$ cat src/rtl/out_port_seg_ctrl_pkg.sv
// out_port_seg_pkg: shared FSM states, segment patterns and conversion length.
package out_port_seg_pkg;
    typedef enum logic [1:0] {IDLE, LOAD, SHIFT, WRITE} state_t;
    localparam int ITERS = 7;
    localparam logic [0:9][6:0] SEG_DIGIT = {
        7'b1000000, 7'b1111001, 7'b0100100, 7'b0110000, 7'b0011001,
        7'b0010010, 7'b0000010, 7'b1111000, 7'b0000000, 7'b0010000
    };
    localparam logic [6:0] SEG_DASH  = 7'b0111111;
    localparam logic [6:0] SEG_BLANK = 7'b1111111;
    localparam logic [6:0] SEG_RESET = 7'b1000000;
endpackage

$ cat src/rtl/out_port_seg_ctrl_if.sv
// out_port_seg_ctrl_if: CPU output-port handshakes plus the HEX digit bus.
interface out_port_seg_ctrl_if;
    logic        req0, req1, ack0, ack1, busy;
    logic [31:0] val0, val1;
    logic [6:0]  HEX0, HEX1, HEX2, HEX3;
    modport master (output req0, val0, req1, val1,
                    input  ack0, ack1, busy, HEX0, HEX1, HEX2, HEX3);
    modport slave  (input  req0, val0, req1, val1,
                    output ack0, ack1, busy, HEX0, HEX1, HEX2, HEX3);
endinterface

$ cat src/rtl/out_port_seg_ctrl_seg7_decode.sv
// seg7_decode: BCD nibble to active-low gfedcba pattern; non-decimal nibbles blank.
module seg7_decode
    import out_port_seg_pkg::*;
(
    input  logic [3:0] digit,
    output logic [6:0] seg
);
    assign seg = (digit <= 4'd9) ? SEG_DIGIT[digit] : SEG_BLANK;
endmodule

$ cat src/rtl/out_port_seg_ctrl.sv
// out_port_seg_ctrl: arbitrates two output ports onto one shift-and-add-3
// converter and registers the decoded digits into the granted HEX pair.
module out_port_seg_ctrl
    import out_port_seg_pkg::*;
#(
    parameter bit DASH_ON_OVF = 1'b1
) (
    input logic               clock,
    input logic               reset,
    out_port_seg_ctrl_if.slave bus
);
    state_t      state, next;
    logic        grant, last, pick, ovf, dash;
    logic [6:0]  bin, tens_seg, ones_seg;
    logic [7:0]  bcd, adj;
    logic [2:0]  iter;
    logic [31:0] val;

    // A tie goes to the port that was not granted last time.
    assign pick = (bus.req0 && bus.req1) ? ~last : bus.req1;
    assign val  = grant ? bus.val1 : bus.val0;
    assign adj  = {(bcd[7:4] >= 4'd5) ? bcd[7:4] + 4'd3 : bcd[7:4],
                   (bcd[3:0] >= 4'd5) ? bcd[3:0] + 4'd3 : bcd[3:0]};
    assign dash = ovf && DASH_ON_OVF;

    seg7_decode u_tens (.digit(bcd[7:4]), .seg(tens_seg));
    seg7_decode u_ones (.digit(bcd[3:0]), .seg(ones_seg));

    always_comb begin
        next     = state;
        bus.ack0 = 1'b0;
        bus.ack1 = 1'b0;
        bus.busy = state != IDLE;
        case (state)
            IDLE:  next = (bus.req0 || bus.req1) ? LOAD : IDLE;
            LOAD: begin
                next     = SHIFT;
                bus.ack0 = ~grant;
                bus.ack1 = grant;
            end
            SHIFT: next = (iter == 3'(ITERS - 1)) ? WRITE : SHIFT;
            WRITE: next = IDLE;
            default: next = IDLE;
        endcase
    end

    always_ff @(posedge clock or posedge reset) begin
        if (reset) begin
            state   <= IDLE;
            grant   <= 1'b0;
            last    <= 1'b1;
            ovf     <= 1'b0;
            bin     <= '0;
            bcd     <= '0;
            iter    <= '0;
            bus.HEX0 <= SEG_RESET;
            bus.HEX1 <= SEG_RESET;
            bus.HEX2 <= SEG_RESET;
            bus.HEX3 <= SEG_RESET;
        end else begin
            state <= next;
            if (state == IDLE && (bus.req0 || bus.req1))
                grant <= pick;
            if (state == LOAD) begin
                bin  <= val[6:0];
                ovf  <= val > 32'd99;
                bcd  <= '0;
                iter <= '0;
                last <= grant;
            end
            if (state == SHIFT) begin
                {bcd, bin} <= {adj[6:0], bin, 1'b0};
                iter       <= iter + 3'd1;
            end
            if (state == WRITE && !grant) begin
                bus.HEX1 <= dash ? SEG_DASH : tens_seg;
                bus.HEX0 <= dash ? SEG_DASH : ones_seg;
            end
            if (state == WRITE && grant) begin
                bus.HEX3 <= dash ? SEG_DASH : tens_seg;
                bus.HEX2 <= dash ? SEG_DASH : ones_seg;
            end
        end
    end
endmodule

$ cat src/flat_wrapper.sv
// flat-port wrapper written by rule: the top's interface ports become plain ports
module out_port_seg_ctrl_flat import out_port_seg_pkg::*;
#(
    parameter bit DASH_ON_OVF = 1'b1
)
  (clock, reset, bus_req0, bus_val0, bus_req1, bus_val1, bus_ack0, bus_ack1, bus_busy, bus_HEX0, bus_HEX1, bus_HEX2, bus_HEX3);
  out_port_seg_ctrl_if bus_i ();
  input logic clock;
  input logic reset;
  input wire logic [$bits(bus_i.req0)-1:0] bus_req0;
  input wire logic [$bits(bus_i.val0)-1:0] bus_val0;
  input wire logic [$bits(bus_i.req1)-1:0] bus_req1;
  input wire logic [$bits(bus_i.val1)-1:0] bus_val1;
  output wire logic [$bits(bus_i.ack0)-1:0] bus_ack0;
  output wire logic [$bits(bus_i.ack1)-1:0] bus_ack1;
  output wire logic [$bits(bus_i.busy)-1:0] bus_busy;
  output wire logic [$bits(bus_i.HEX0)-1:0] bus_HEX0;
  output wire logic [$bits(bus_i.HEX1)-1:0] bus_HEX1;
  output wire logic [$bits(bus_i.HEX2)-1:0] bus_HEX2;
  output wire logic [$bits(bus_i.HEX3)-1:0] bus_HEX3;
  assign bus_i.req0 = bus_req0;
  assign bus_i.val0 = bus_val0;
  assign bus_i.req1 = bus_req1;
  assign bus_i.val1 = bus_val1;
  assign bus_ack0 = bus_i.ack0;
  assign bus_ack1 = bus_i.ack1;
  assign bus_busy = bus_i.busy;
  assign bus_HEX0 = bus_i.HEX0;
  assign bus_HEX1 = bus_i.HEX1;
  assign bus_HEX2 = bus_i.HEX2;
  assign bus_HEX3 = bus_i.HEX3;
  out_port_seg_ctrl #(.DASH_ON_OVF(DASH_ON_OVF)) u_core (.clock(clock), .reset(reset), .bus(bus_i));
endmodule
$ cat config.mk
export PLATFORM = asap7
export DESIGN_NAME = out_port_seg_ctrl_flat
export DESIGN_NICKNAME = d
export VERILOG_FILES = /design/src/rtl/out_port_seg_ctrl_pkg.sv /design/src/rtl/out_port_seg_ctrl_if.sv /design/src/rtl/out_port_seg_ctrl_seg7_decode.sv /design/src/rtl/out_port_seg_ctrl.sv /design/src/flat_wrapper.sv
export SDC_FILE = /design/constraint.sdc
export NUM_CORES = 1
export LEC_CHECK = 0
export CAP_MARGIN = 20
export CORE_ASPECT_RATIO = 1.4
export CORE_MARGIN = 2.5
export CORE_UTILIZATION = 61
export CORNER = BC
export DETAILED_ROUTE_END_ITERATION = 6
export DONT_BUFFER_PORTS = 1
export HOLD_SLACK_MARGIN = 8.0
export PLACE_DENSITY_LB_ADDON = 0.25
export SLEW_MARGIN = 40
export SYNTH_ARGS = -nofsm -noshare
export SYNTH_HDL_FRONTEND = slang
export SYNTH_HIERARCHICAL = 1
export SYNTH_MINIMUM_KEEP_SIZE = 0
export SYNTH_SLANG_ARGS = --single-unit
$ cat constraint.sdc
# times in ps, capacitances in fF
create_clock -name clock -period 480 [get_ports clock]
set_input_delay 72 -clock clock [delete_from_list [all_inputs] [get_ports clock]]
set_output_delay 72 -clock clock [all_outputs]
set_load 2 [all_outputs]
* After elaboration in Yosys (flattened, before gate mapping) *
Memories as Yosys holds them, arrays and structs flattened.
Index checks and enable logic that the tools add are counted.

storage, ports and cells
  register bits after elaboration = 51
  ROM bits = 224
  bits of input ports = 68
  output and inout bits = 31
  logic and storage cells = 63
  memories kept = 2

cells by class
  add/sub/neg operators = 3
  order comparisons = 7
  equality and inequality tests = 4
  muxes and demuxes = 23
  bitwise logic cells = 4
  reduce and logical (&&, ||, !) cells = 9

memory list
  name              words  bits a word  rd ports  clocked after Yosys merged registers in  wr ports  RTL line                            source
  (name not given)  16     7            1         0                                        0         out_port_seg_ctrl_seg7_decode.sv:8  assign seg = (digit <= 4'd9) ? SEG_DIGIT[digit] : SEG_BLANK;
  (name not given)  16     7            1         0                                        0         out_port_seg_ctrl_seg7_decode.sv:8

operators with widths
  cell                                                   count
  2-to-1 mux 7 bit                                       10
  > comparator 32 x 7 -> 1 bit, second input constant    1
  2-to-1 mux 32 bit                                      1
  2-to-1 mux 8 bit                                       2
  >= comparator 5 bit, second input constant             2
  NOT 4 -> 5 bit                                         2
  2-to-1 mux 3 bit                                       3
  >= comparator 4 x 3 -> 1 bit, second input constant    2
  less-or-equal comparator 4 bit, second input constant  2
  case mux 2 bit (4 select lines)                        1
  2-to-1 mux 1 bit                                       5
  adder 4 x 2 -> 4 bit, second input constant            1
  == test 2 bit, second input constant                   2
  logical AND 1 bit                                      4
  2-to-1 mux 4 bit                                       1
  nonzero test 2 bit                                     2
  adder 3 x 1 -> 3 bit, second input constant            1
  adder 3 x 2 -> 3 bit, second input constant            1
  == test 3 bit, second input constant                   1
  == test 2 x 1 -> 1 bit, second input constant          1
  logical NOT 2 bit                                      1
  NOT 1 bit                                              2
  logical NOT 1 bit                                      1
  logical OR 1 bit                                       1

* Logic depth before layout (Yosys ltp) *
Gate-level depths: netlist of the first run.

  depth in word-level cells = 6
  mapped depth = 8
  gate-level depth less buffers = 7

* Cells and area by module *
The synthesis of the first run kept the hierarchy.

by module, submodules not included
  module                       instances  cells an instance  area an instance (µm²)  seq. area each (µm²)
  out_port_seg_ctrl            1          308                41.830                  19.333
  seg7_decode (u_core.u_tens)  1          24                 2.479                   0.000
  seg7_decode (u_core.u_ones)  1          23                 2.100                   0.000

* Least setup slack after synthesis of the first run *
No wires, ideal clock.

  path kind = input to register
  start = input bus_val1[24]
  end = register u_core.ovf (netlist: u_core/dash)
  setup time = 5.2 ps
  data arrival time = 185.1 ps
  required time = 474.8 ps
  path slack = 289.8 ps
  stages = 5
  buffers on the path = 0
  path through = OR4x1 > OR4x1 > OR4x1 > AO32x1 > OA21x2

on the way
  word-level cells in the longest chain between the ends = 2

RTL lines
  item                          RTL line                 source
  from (decl)                   flat_wrapper.sv:13       input wire logic [$bits(bus_i.val1)-1:0] bus_val1;
  2-to-1 mux 32 bit             out_port_seg_ctrl.sv:21  assign val = grant ? bus.val1 : bus.val0;
  > comparator 32 x 7 -> 1 bit  out_port_seg_ctrl.sv:66  ovf <= val > 32'd99;
  to (signal assigned)          out_port_seg_ctrl.sv:66
  to (decl)                     out_port_seg_ctrl.sv:13  logic grant, last, pick, ovf, dash;

Every way passes these cells.
A chain may end at the register's enable or synchronous reset.

* Worst setup path in the final report of the first run *
  start = register u_core.state[0]
  end = output bus_ack0

on the way
  word-level cells in the longest chain between the ends = 2

RTL lines
  item                    RTL line                 source
  from (decl)             out_port_seg_ctrl.sv:12  state_t state, next;
  from (signal assigned)  out_port_seg_ctrl.sv:61  state <= next;
  == test 2 x 1 -> 1 bit  out_port_seg_ctrl.sv:34  case (state)
  2-to-1 mux 1 bit        out_port_seg_ctrl.sv:34
  to (decl)               flat_wrapper.sv:14       output wire logic [$bits(bus_i.ack0)-1:0] bus_ack0;

Every way passes these cells.

==> reports/qor.csv, run 1 <==
stage;metric;value;unit
status;status;complete, no violations;
sta;max-slew violations;0;
clock_tree;CTS Buf Count;5;
synth;Post-synth top flop;DFFASRHQNx1;
synth;top cell type by total area after synthesis;DFFASRHQNx1;
placed_design;Port Buffers;0;
global_routing;largest net degree at the start of global routing;32;
synth;Cells after Synth;355;
detailed_routing;via density per instance;6.97;
floorplan;I/O Pins;99;
pwr;Lkg Pwr;25.3;nW
synth;area of the mapped netlist;46.4;µm²
synth;synth warn;35;
final_layout;fillers;449;
sta;worst rel slew slack;50.9;%
critical_path;CP max-delay cell;DFFASRHQNx1;
global_routing;vias in the first global route;3142;
detailed_routing;DR WL/cell;2.17;µm
sta;fin crit period;290;ps
final_layout;nets@finish;461;
synth;Post-synth top cells;59 x INVx1, 51 x DFFASRHQNx1, 39 x AND3x1;
synth;most frequent cell after synthesis;INVx1;
pwr;PD cells;17800;mW/mm²
detailed_routing;DRC;0;
pwr;Pwr Total;0.887;mW
worst_hold_path;Hold Path Depth;2;
clock_tree;CTS-repair resized insts;0;
floorplan;Core Region;72.8;µm²
clock_tree;CTS tree;done;
final_layout;Antenna Cells;0;
floorplan;die area;190;µm²
pwr;maximum vdd drop;3.99;mV
synth;#FFs+latches synth;51;
sta;final setup TNS;0;ps
critical_path;element type at the critical path start;register;
critical_path;WP data required;408;ps
synth;ranking of synthesized cells by area;DFFASRHQNx1 42%, AND3x1 7.4%, AOI21x1 7.0%;
clock_tree;CTS clock-pin slew for the worst setup and hold paths;32;ps
global_routing;GRT overflow;0;
clock_tree;clock buffer depth;2;
synth;post-synthesis sequential area ratio;41.7;%
critical_path;Crit. End Element;output port;
worst_hold_path;HP Class;input pin to register;
placed_design;Placer Congestion;0.540;
placed_design;pre-CTS setup slack;235;ps
flow_run;max-cap violations;0;
sta;Achievable Freq;3450;MHz
sta;Clock Skew;3.46;ps
detailed_routing;Post-DRT Antenna Nets;0;
floorplan;row cnt;37;
final_layout;Layout Utilization;68.5;%
synth;FFs w/ async S/R, synth;100;%
synth;synth unique cells;36;
clock_tree;Hold Buf Count CTS;0;
final_layout;Design Area, Final;49.9;µm²
clock_tree;total clock sinks;51;
clock_tree;Max H-tree Level;2;
detailed_routing;via count;3260;
sta;post-route clock period utilization;60.5;%
critical_path;path depth of the worst reg2reg path;6;
global_routing;GRT Overall Usage;6.38;%
clock_tree;CTS root buf;BUFx2;
final_layout;share of layout cells above drive strength 1;15.7;%
floorplan;Die X;12.4;µm
placed_design;Area after DPL;49.0;µm²
floorplan;Die H;15.3;µm
critical_path;WP data arrival;218;ps
critical_path;CP max stage delay;108;ps
sta;RSZ-0062 raised after global routing;no;
clock_tree;# Post-CTS Setup Buffers;0;
sta;worst slew pin tran;157;ps
critical_path;peak fanout along the critical path;27;
critical_path;CP Cell Sequence;INVx4, AND3x1;
synth;top-area cell type share of the netlist area;41.7;%
clock_tree;Skew-Pair Late Insertion Delay;42;ps
sta;Hold Fails Final Rpt;0;
synth;Avg Cell Area, Syn;0.131;µm²
floorplan;Initial Util;63.7;%
global_routing;global-route wire length before repair;1580;µm
critical_path;kind of critical path;register to output port;
final_layout;Layout Area Growth over Synthesis;7.45;%
sta;count of final setup violators;0;
placed_design;HPWL Detailed;842;µm
detailed_routing;final wirelength;1020;µm
sta;final setup margin;190;ps
detailed_routing;DRT Pass-1 Iters;4;
detailed_routing;DR iter-0 viols;97;
[worst paths after layout]
check / from / endpoint / slack, ps
worst max-delay path: u_core/state[0] / bus_ack0 / 190
worst min-delay path: bus_val1[0] / u_core/bin[0] / 30
worst max register to register: u_core/state[0] / u_core/bin[5] / 230
worst min register to register: u_core/bin[1] / u_core/bin[1] / 39
max in group asynchronous: reset / u_core/bus.HEX1[6] / 333
min in group asynchronous: reset / u_core/bus.HEX0[0] / 44
[registers in the layout (all words and copies together) (netlist names)]
name and cells:
u_core/bcd 8, u_core/bin 7, u_core/bus.HEX0 7, u_core/bus.HEX1 7, u_core/bus.HEX2 7, u_core/bus.HEX3 7
u_core/dash 1, u_core/grant 1, u_core/iter 3, u_core/last 1, u_core/state 2
[critical path: cells and delay by family (launching register included)]
| kind | cells | cell delay (ps) |
|---|---|---|
| and+or+nand+nor | 1 | 31 |
| buffers and inverters | 1 | 35 |
| DFF | 1 | 108 |
[through the flow]
stage | hold slack [ps] | instances
after CTS | 28.9 | 468
after global routing | 27.3 | 468
after global placement | 37.5 | 460
after detailed placement | 37.8 | 460
final | 29.7 | 468
after floorplan | 36.3 | 405
[cells in the final DEF (no fill, tap or decap), drive strengths merged, types with 4 or more instances in the layout]
cell type,instances
OAI22,4
AOI21,28
AND3,40
NOR2,11
NAND2,12
OA211,6
AO221,8
OR3,11
TIEHI,51
DFFASRHQN,51
BUF,8
INV,69
AO21,34
OR4,16
AND2,14
OA21,8
AND4,4
[kinds of logic (layout without fill, tap and decap cells)]
group	Yosys count	after routing	synth area share, %
AO/OA/AOI/OAI	101	101	24.2
XOR/XNOR	3	3	1.07
buffers and inverters	88	77	10.8
flip-flops	51	51	41.7
other	1	51	0.0943
AND/OR/NAND/NOR	111	111	22.2
[routing by layer]
metal	track usage, %	vias up	wire (µm)
M6	0	0	0
M3	13.9	232	496
M1	-	1230	-
M7	0	-	0
M5	2.98	0	106
M2	11.2	1712	301
M4	2.96	86	111
[power by group]
group / leakage [nW] / internal (mW) / switching (mW)
registers: 6.06 / 0.263 / 0.0911
logic: 18.6 / 0.195 / 0.249
clock network: 0.647 / 0.0390 / 0.0501
[area by class of cell]
class / instances / area, µm² / share of cell area, %
Clock buffer: 7 / 0.773 / 1.55
Clock inverter: 1 / 0.0729 / 0.146
Inverter: 68 / 3.18 / 6.37
Multi-Input combinational cell: 215 / 22.0 / 44.2
Sequential cell: 51 / 19.3 / 38.8
Tap cell: 74 / 2.16 / 4.33
Tie cell: 51 / 2.23 / 4.47
Timing Repair Buffer: 1 / 0.0875 / 0.175
Power figures use the tool's default switching activity.
==> run 2: changes to the inputs <==
ABC_AREA = 1   (was unset)
clock period = 290 ps   (was 480 ps; I/O delays follow)
==> reports/qor.csv, run 2 <==
stage;metric;value;unit;change
detailed_routing;M3 wire len;440;µm;-11%
floorplan;Die H;15.4;µm;+0.72%
status;status;complete, no violations;;
clock_tree;CTS Buf Count;5;;unchanged
global_routing;largest net degree at the start of global routing;30;;-6.3%
clock_tree;CTS tree;done;;
sta;worst slew pin tran;141;ps;-16.0 ps
clock_tree;CTS-repair resized insts;0;;unchanged
critical_path;Setup crit start;u_core/state[1];;
detailed_routing;Post-DRT Antenna Nets;0;;unchanged
detailed_routing;DR WL/cell;1.95;µm;-10%
global_routing;GRT Overall Usage;6.21;%;-0.17 points
synth;post-synthesis sequential area ratio;40.8;%;-0.87 points
synth;ranking of synthesized cells by area;DFFASRHQNx1 41%, AOI21x1 7.9%, AND3x1 6.6%;;
synth;XOR/XNOR share of the synthesized area;2.49;%;+1.4 points
pwr;Lkg Pwr;26.1;nW;+3.1%
synth;largest family of logic cells by synthesized area;simple AND/OR/NAND/NOR gates;;
final_layout;max reg flops;8;;unchanged
detailed_routing;routed length on M2;270;µm;-10%
floorplan;Die X;12.5;µm;+0.64%
pwr;Net Switching;0.600;mW;+54%
clock_tree;CTS root buf;BUFx2;;
sta;Clock Skew;4.13;ps;+0.674 ps
synth;area of the mapped netlist;47.4;µm²;+2.1%
pwr;Pwr Total;1.28;mW;+44%
synth;Post-synth top flop;DFFASRHQNx1;;
sta;count of final setup violators;0;;unchanged
pwr;PD cells;24800;mW/mm²;+40%
synth;simple-gate area share of the yosys netlist;23.5;%;+1.3 points
clock_tree;clock buffer depth;2;;unchanged
synth;top cell type by total area after synthesis;DFFASRHQNx1;;
floorplan;Core Region;73.9;µm²;+1.5%
pwr;Comb pwr share;53.2;%;+3.2 points
floorplan;row cnt;37;;unchanged
detailed_routing;final wirelength;960;µm;-5.4%
final_layout;nets@finish;486;;+5.4%
synth;top-area cell type share of the netlist area;40.8;%;-0.87 points
critical_path;Crit. End Element;register;;
placed_design;HPWL Detailed;845;µm;+0.27%
synth;synth warn;35;;unchanged
detailed_routing;via count;3099;;-4.9%
pwr;clock share of power;10.4;%;+0.4 points
clock_tree;total clock sinks;51;;unchanged
final_layout;Antenna Cells;0;;unchanged
synth;FFs w/ async S/R, synth;100;%;unchanged
worst_hold_path;HP Class;input pin to register;;
floorplan;I/O Pins;99;;unchanged
global_routing;global-route wire length before repair;1530;µm;-2.9%
clock_tree;CTS clock-pin slew for the worst setup and hold paths;33;ps;about the same
sta;Hold Fails Final Rpt;0;;unchanged
final_layout;largest reg by FF count;u_core/bcd;;
pwr;Sw Share;46.8;%;+2.9 points
critical_path;element type at the critical path start;register;;
final_layout;most common cell after layout, fill and taps aside;INVx1;;
detailed_routing;M4 Wirelength;141;µm;+27%
sta;final setup TNS;0;ps;unchanged
global_routing;GRT overflow;0;;unchanged
placed_design;Port Buffers;0;;unchanged
detailed_routing;DRT Pass-1 Iters;2;;-2
final_layout;share of layout cells above drive strength 1;14.6;%;-1.2 points
sta;fin crit period;220;ps;
final_layout;fillers;419;;-6.7%
detailed_routing;DR iter-0 viols;51;;-47%
global_routing;vias in the first global route;3114;;-0.89%
synth;Cells after Synth;368;;+3.7%
synth;#FFs+latches synth;51;;unchanged
floorplan;Initial Util;64.1;%;+0.41 points
synth;most frequent cell after synthesis;INVx1;;
detailed_routing;via density per instance;6.29;;-9.8%
pwr;maximum vdd drop;5.53;mV;+39%
critical_path;peak fanout along the critical path;15;;-44%
synth;Avg Cell Area, Syn;0.129;µm²;-1.5%
sta;RSZ-0062 raised after global routing;no;;
flow_run;max-cap violations;0;;unchanged
sta;Achievable Freq;4560;MHz;
sta;max-slew violations;0;;unchanged
synth;adder-cell share of the synthesized area;0;%;unchanged
floorplan;die area;192;µm²;+1.4%
sta;post-route clock period utilization;75.7;%;
clock_tree;Max H-tree Level;2;;unchanged
placed_design;Placer Congestion;0.551;;+2.1%
detailed_routing;DRC;0;;unchanged
critical_path;RR Startpoint;u_core/state[1];;
sta;worst rel slew slack;55.9;%;+5.0 points
critical_path;WP data arrival;250;ps;+31 ps
critical_path;kind of critical path;register to register;;
final_layout;commonest cells after routing, fill and taps aside;72 x INVx1, 51 x DFFASRHQNx1, 51 x TIEHIx1, 36 x AND3x1, 33 x NOR2x1;;
synth;synth unique cells;35;;-2.8%
pwr;cell-internal power;0.681;mW;+37%
synth;Post-synth top cells;72 x INVx1, 51 x DFFASRHQNx1, 36 x AND3x1;;
worst_hold_path;hold path start;bus_val0[0];;
synth;area fraction in compound gates after synthesis;21.7;%;-2.5 points
critical_path;WP data required;320;ps;-88 ps
pwr;sequential fraction of design power;36.4;%;-3.6 points
final_layout;Layout Area Growth over Synthesis;8.86;%;
clock_tree;Skew-Pair Late Insertion Delay;43;ps;about the same
run 2: cell count changes after synthesis, sizes merged, moves of 7 or more:
cell,before,now
OAI21,3,15
BUF,20,13
NOR2,11,40
AO21,34,24
INV,68,85
AND2,14,6
NAND2,12,27
OR4,16,1
OR3,11,2
run 2: through the flow:
stage | utilization [%] | hold slack [ps] | instances | setup slack, ps | instance area (µm²)
after global placement | 68.6 | 37.8 | 483 | 80.0 | 50.7
after floorplan | - | 36.9 | 418 | 106 | 49.6
after global routing | 69.8 | 8.24 | 493 | 60.4 | 51.6
after detailed placement | 68.6 | 38.1 | 483 | 76.3 | 50.7
final | 69.8 | 11.2 | 493 | 70.5 | 51.6
after CTS | 69.8 | 10.1 | 493 | 70.3 | 51.6
run 2: timing repair:
| item | 4_1_cts | 5_1_grt |
|---|---|---|
| hold endpoints to repair | 2 | 0 |
| hold buffers | 2 | 0 |
| setup buffers | 0 | 0 |
run 2: cells by family (layout without fill, tap and decap cells):
kind of cell	Yosys count	count (layout)
buffers and inverters	98	99
AO/OA/AOI/OAI	91	91
XOR/XNOR	7	7
other	1	51
AND/OR/NAND/NOR	120	120
flip-flops	51	51
run 2: routing by layer:
metal,GRT usage (%),vias to the layer above,share of wire [%]
M1,-,1203,-
M2,10.5,1601,28
M3,11.7,227,46
M4,4.30,68,15
M5,4.37,0,11
M6,0,0,0
M7,0,-,0
run 2: power groups by stage:
stage          sequential [mW]  combinational, mW  clock [mW]
2_1_floorplan            0.461              0.666           0
3_3_place_gp             0.473              0.676           0
6_report                 0.466              0.682       0.133
3_5_place_dp             0.475              0.686           0
4_1_cts                  0.467              0.687       0.134
5_1_grt                  0.474              0.720       0.141
run 2: critical path, cell delays in order (launching register included):
cell         delay, ps
DFFASRHQNx1         71
NOR2x1              21
AND2x2              33
INVx1               55
AO21x1              24
run 2: layout make-up:
| type | count | area, µm² | area share [%] |
|---|---|---|---|
| well taps | 74 | 2.16 | 4.18 |
| clock inverters | 2 | 0.190 | 0.367 |
| multi-input cells | 218 | 22.6 | 43.8 |
| tie cells | 51 | 2.23 | 4.32 |
| flip-flops and latches | 51 | 19.3 | 37.5 |
| repair buffers | 6 | 0.496 | 0.961 |
| inverters | 85 | 4.07 | 7.88 |
| clock buffers | 6 | 0.539 | 1.05 |
run 2: worst paths after layout:
path	slack [ps]	end	depth (start not counted)
setup / recovery	70	u_core/bus.HEX0[6]	4
hold / removal	11	u_core/bin[0]	2
hold reg to reg	38	u_core/bcd[6]	1
setup reg to reg	70	u_core/bus.HEX0[6]	4
min in group asynchronous	15	u_core/grant	1
max in group asynchronous	203	u_core/bus.HEX1[4]	2
==> run 3: changes to the inputs <==
clock period = 202 ps   (was 290 ps; I/O delays follow)
==> reports/qor.csv, run 3 (synthesized netlist as in run 2, its figures left out) <==
stage;metric;value;unit;change
status;status;complete, no violations;;
floorplan;Die H;15.4;µm;unchanged
worst_hold_path;hold path start;bus_req1;;
detailed_routing;final wirelength;974;µm;+1.5%
critical_path;reg-to-reg slack, setup;14;ps;-56 ps
sta;Clock Skew;4.54;ps;+0.415 ps
sta;worst rel slew slack;61.9;%;+6.1 points
detailed_routing;DRT Pass-1 Iters;4;;+2
detailed_routing;M3 wire len;455;µm;+3.4%
worst_hold_path;Hold EP;u_core/grant;;
floorplan;Die X;12.5;µm;unchanged
critical_path;delay-heaviest family, CP;flip-flops;;
global_routing;vias in the first global route;3156;;+1.3%
floorplan;Core Region;73.9;µm²;unchanged
pwr;maximum vdd drop;8.89;mV;+61%
detailed_routing;M4 Wirelength;141;µm;unchanged
final_layout;Design Area, Final;53.1;µm²;+2.9%
clock_tree;clock buffer depth;2;;unchanged
placed_design;Placer Congestion;0.565;;+2.5%
sta;Achievable Freq;5320;MHz;
final_layout;largest reg by FF count;u_core/bcd;;
floorplan;Initial Util;64.1;%;unchanged
detailed_routing;routed length on M2;270;µm;unchanged
placed_design;HPWL Detailed;851;µm;+0.76%
sta;RSZ-0062 raised after global routing;no;;
critical_path;CP Cell Sequence;BUFx3, AND3x1;;
global_routing;global-route wire length before repair;1540;µm;+0.26%
critical_path;kind of critical path;register to output port;;
global_routing;largest net degree at the start of global routing;22;;-27%
detailed_routing;DRC;0;;unchanged
critical_path;Critical R2R Capture;u_core/bus.HEX2[1];;
clock_tree;CTS tree;done;;
critical_path;CP max-delay cell;DFFASRHQNx1;;
detailed_routing;via density per instance;6.23;;-0.83%
detailed_routing;via count;3198;;+3.2%
final_layout;Layout Area Growth over Synthesis;12.1;%;
clock_tree;total clock sinks;51;;unchanged
sta;final setup TNS;0;ps;unchanged
critical_path;CP max stage delay;52;ps;-19 ps
final_layout;share of layout cells above drive strength 1;18.5;%;+3.9 points
global_routing;GRT overflow;0;;unchanged
placed_design;Port Buffers;0;;unchanged
floorplan;I/O Pins;99;;unchanged
final_layout;multi-input combinational cell area;22.6;µm²;unchanged
clock_tree;CTS root buf;BUFx2;;
worst_hold_path;Hold Path Depth;3;;+1
final_layout;fillers;396;;-5.5%
critical_path;path depth of the worst reg2reg path;8;;+4
sta;fin crit period;188;ps;
critical_path;element type at the critical path start;register;;
floorplan;row cnt;37;;unchanged
sta;Fin Hold WS;9.88;ps;-1.32 ps
critical_path;CP bufs+invs;1;;unchanged
placed_design;Area after DPL;51.7;µm²;+1.8%
final_layout;nets@finish;506;;+4.1%
critical_path;Crit. End Element;output port;;
critical_path;WP data arrival;158;ps;-92 ps
clock_tree;CTS clock-pin slew for the worst setup and hold paths;31;ps;-2 ps
pwr;Lkg Pwr;27.6;nW;+5.5%
critical_path;RR Startpoint;u_core/bcd[1];;
critical_path;WP data required;172;ps;-149 ps
clock_tree;CTS-repair resized insts;0;;unchanged
clock_tree;Max H-tree Level;2;;unchanged
detailed_routing;DR WL/cell;1.90;µm;-2.5%
final_layout;Antenna Cells;0;;unchanged
sta;count of final setup violators;0;;unchanged
final_layout;commonest cells after routing, fill and taps aside;72 x INVx1, 51 x DFFASRHQNx1, 51 x TIEHIx1, 36 x AND3x1, 33 x NOR2x1;;
final_layout;most common cell after layout, fill and taps aside;INVx1;;
sta;worst slew pin tran;122;ps;-19.4 ps
worst_hold_path;HP Class;input pin to register;;
sta;max-slew violations;0;;unchanged
flow_run;max-cap violations;0;;unchanged
critical_path;peak fanout along the critical path;16;;+1
floorplan;die area;192;µm²;unchanged
detailed_routing;DR iter-0 viols;78;;+53%
clock_tree;CTS Buf Count;5;;unchanged
global_routing;GRT Overall Usage;6.21;%;about the same
final_layout;max reg flops;8;;unchanged
clock_tree;Skew-Pair Late Insertion Delay;43;ps;about the same
detailed_routing;Post-DRT Antenna Nets;0;;unchanged
pwr;PD cells;35200;mW/mm²;+42%
clock_tree;# Post-CTS Setup Buffers;0;;unchanged
sta;post-route clock period utilization;93.0;%;
final_layout;register area;19.3;µm²;unchanged
sta;Hold Fails Final Rpt;0;;unchanged
-- run 3: cell count changes in the layout (fill, tap and decap cells not counted), sizes merged --
cell / change
BUF: +20
-- run 3: worst max-delay path by stage --
stage	start	slack, ps	to	depth (start not counted)
after global routing	u_core/bcd[1]	6	u_core/bus.HEX2[1]	8
after CTS	u_core/grant	12	bus_ack0	2
final	u_core/grant	14	bus_ack0	2
after global placement	u_core/bcd[1]	25	u_core/bus.HEX2[1]	8
after floorplan	reset	31	u_core/bus.HEX0[6]	1
after detailed placement	u_core/bcd[1]	21	u_core/bus.HEX2[2]	8
-- run 3: final cells by class --
cell class | instances | area share (%)
clock buffers | 6 | 0.823
clock inverters | 2 | 0.274
inverters | 85 | 7.66
multi-input cells | 218 | 42.5
flip-flops and latches | 51 | 36.4
well taps | 74 | 4.06
tie cells | 51 | 4.20
repair buffers | 26 | 4.06
-- run 3: timing repair --
action,4_1_cts,5_1_grt
setup endpoints to repair,0,0
endpoints found under the hold margin,13,2
hold buffers,10,2
-- run 3: per-stage QoR --
step,utilization (%),std cells,total power [mW],worst slack (ps)
finish,71.9,513,1.87,14.1
global route,71.9,513,1.95,5.89
CTS,71.7,511,1.88,12.4
detailed placement,69.9,493,1.71,21.2
global placement,69.9,493,1.69,25.5
floorplan,-,418,1.62,31.4
-- run 3: power by group --
| group | switching (mW) | leakage [nW] | total (mW) | internal, mW |
|---|---|---|---|---|
| clock | 0.120 | 0.359 | 0.166 | 0.0459 |
| combinational | 0.642 | 21.2 | 1.06 | 0.414 |
| sequential | 0.110 | 6.04 | 0.650 | 0.540 |
-- run 3: per-layer routing --
| layer | track usage (%) | up-vias | share of wire [%] |
|---|---|---|---|
| M7 | 0 | - | 0 |
| M6 | 0 | 0 | 0 |
| M5 | 4.29 | 0 | 11 |
| M4 | 4.28 | 67 | 14 |
| M3 | 12.0 | 204 | 47 |
| M2 | 10.2 | 1685 | 28 |
| M1 | - | 1242 | - |
-- run 3: worst min-delay path, cell delays in order --
cell,delay [ps]
INVx1,5
AO21x1,17
AO21x1,15
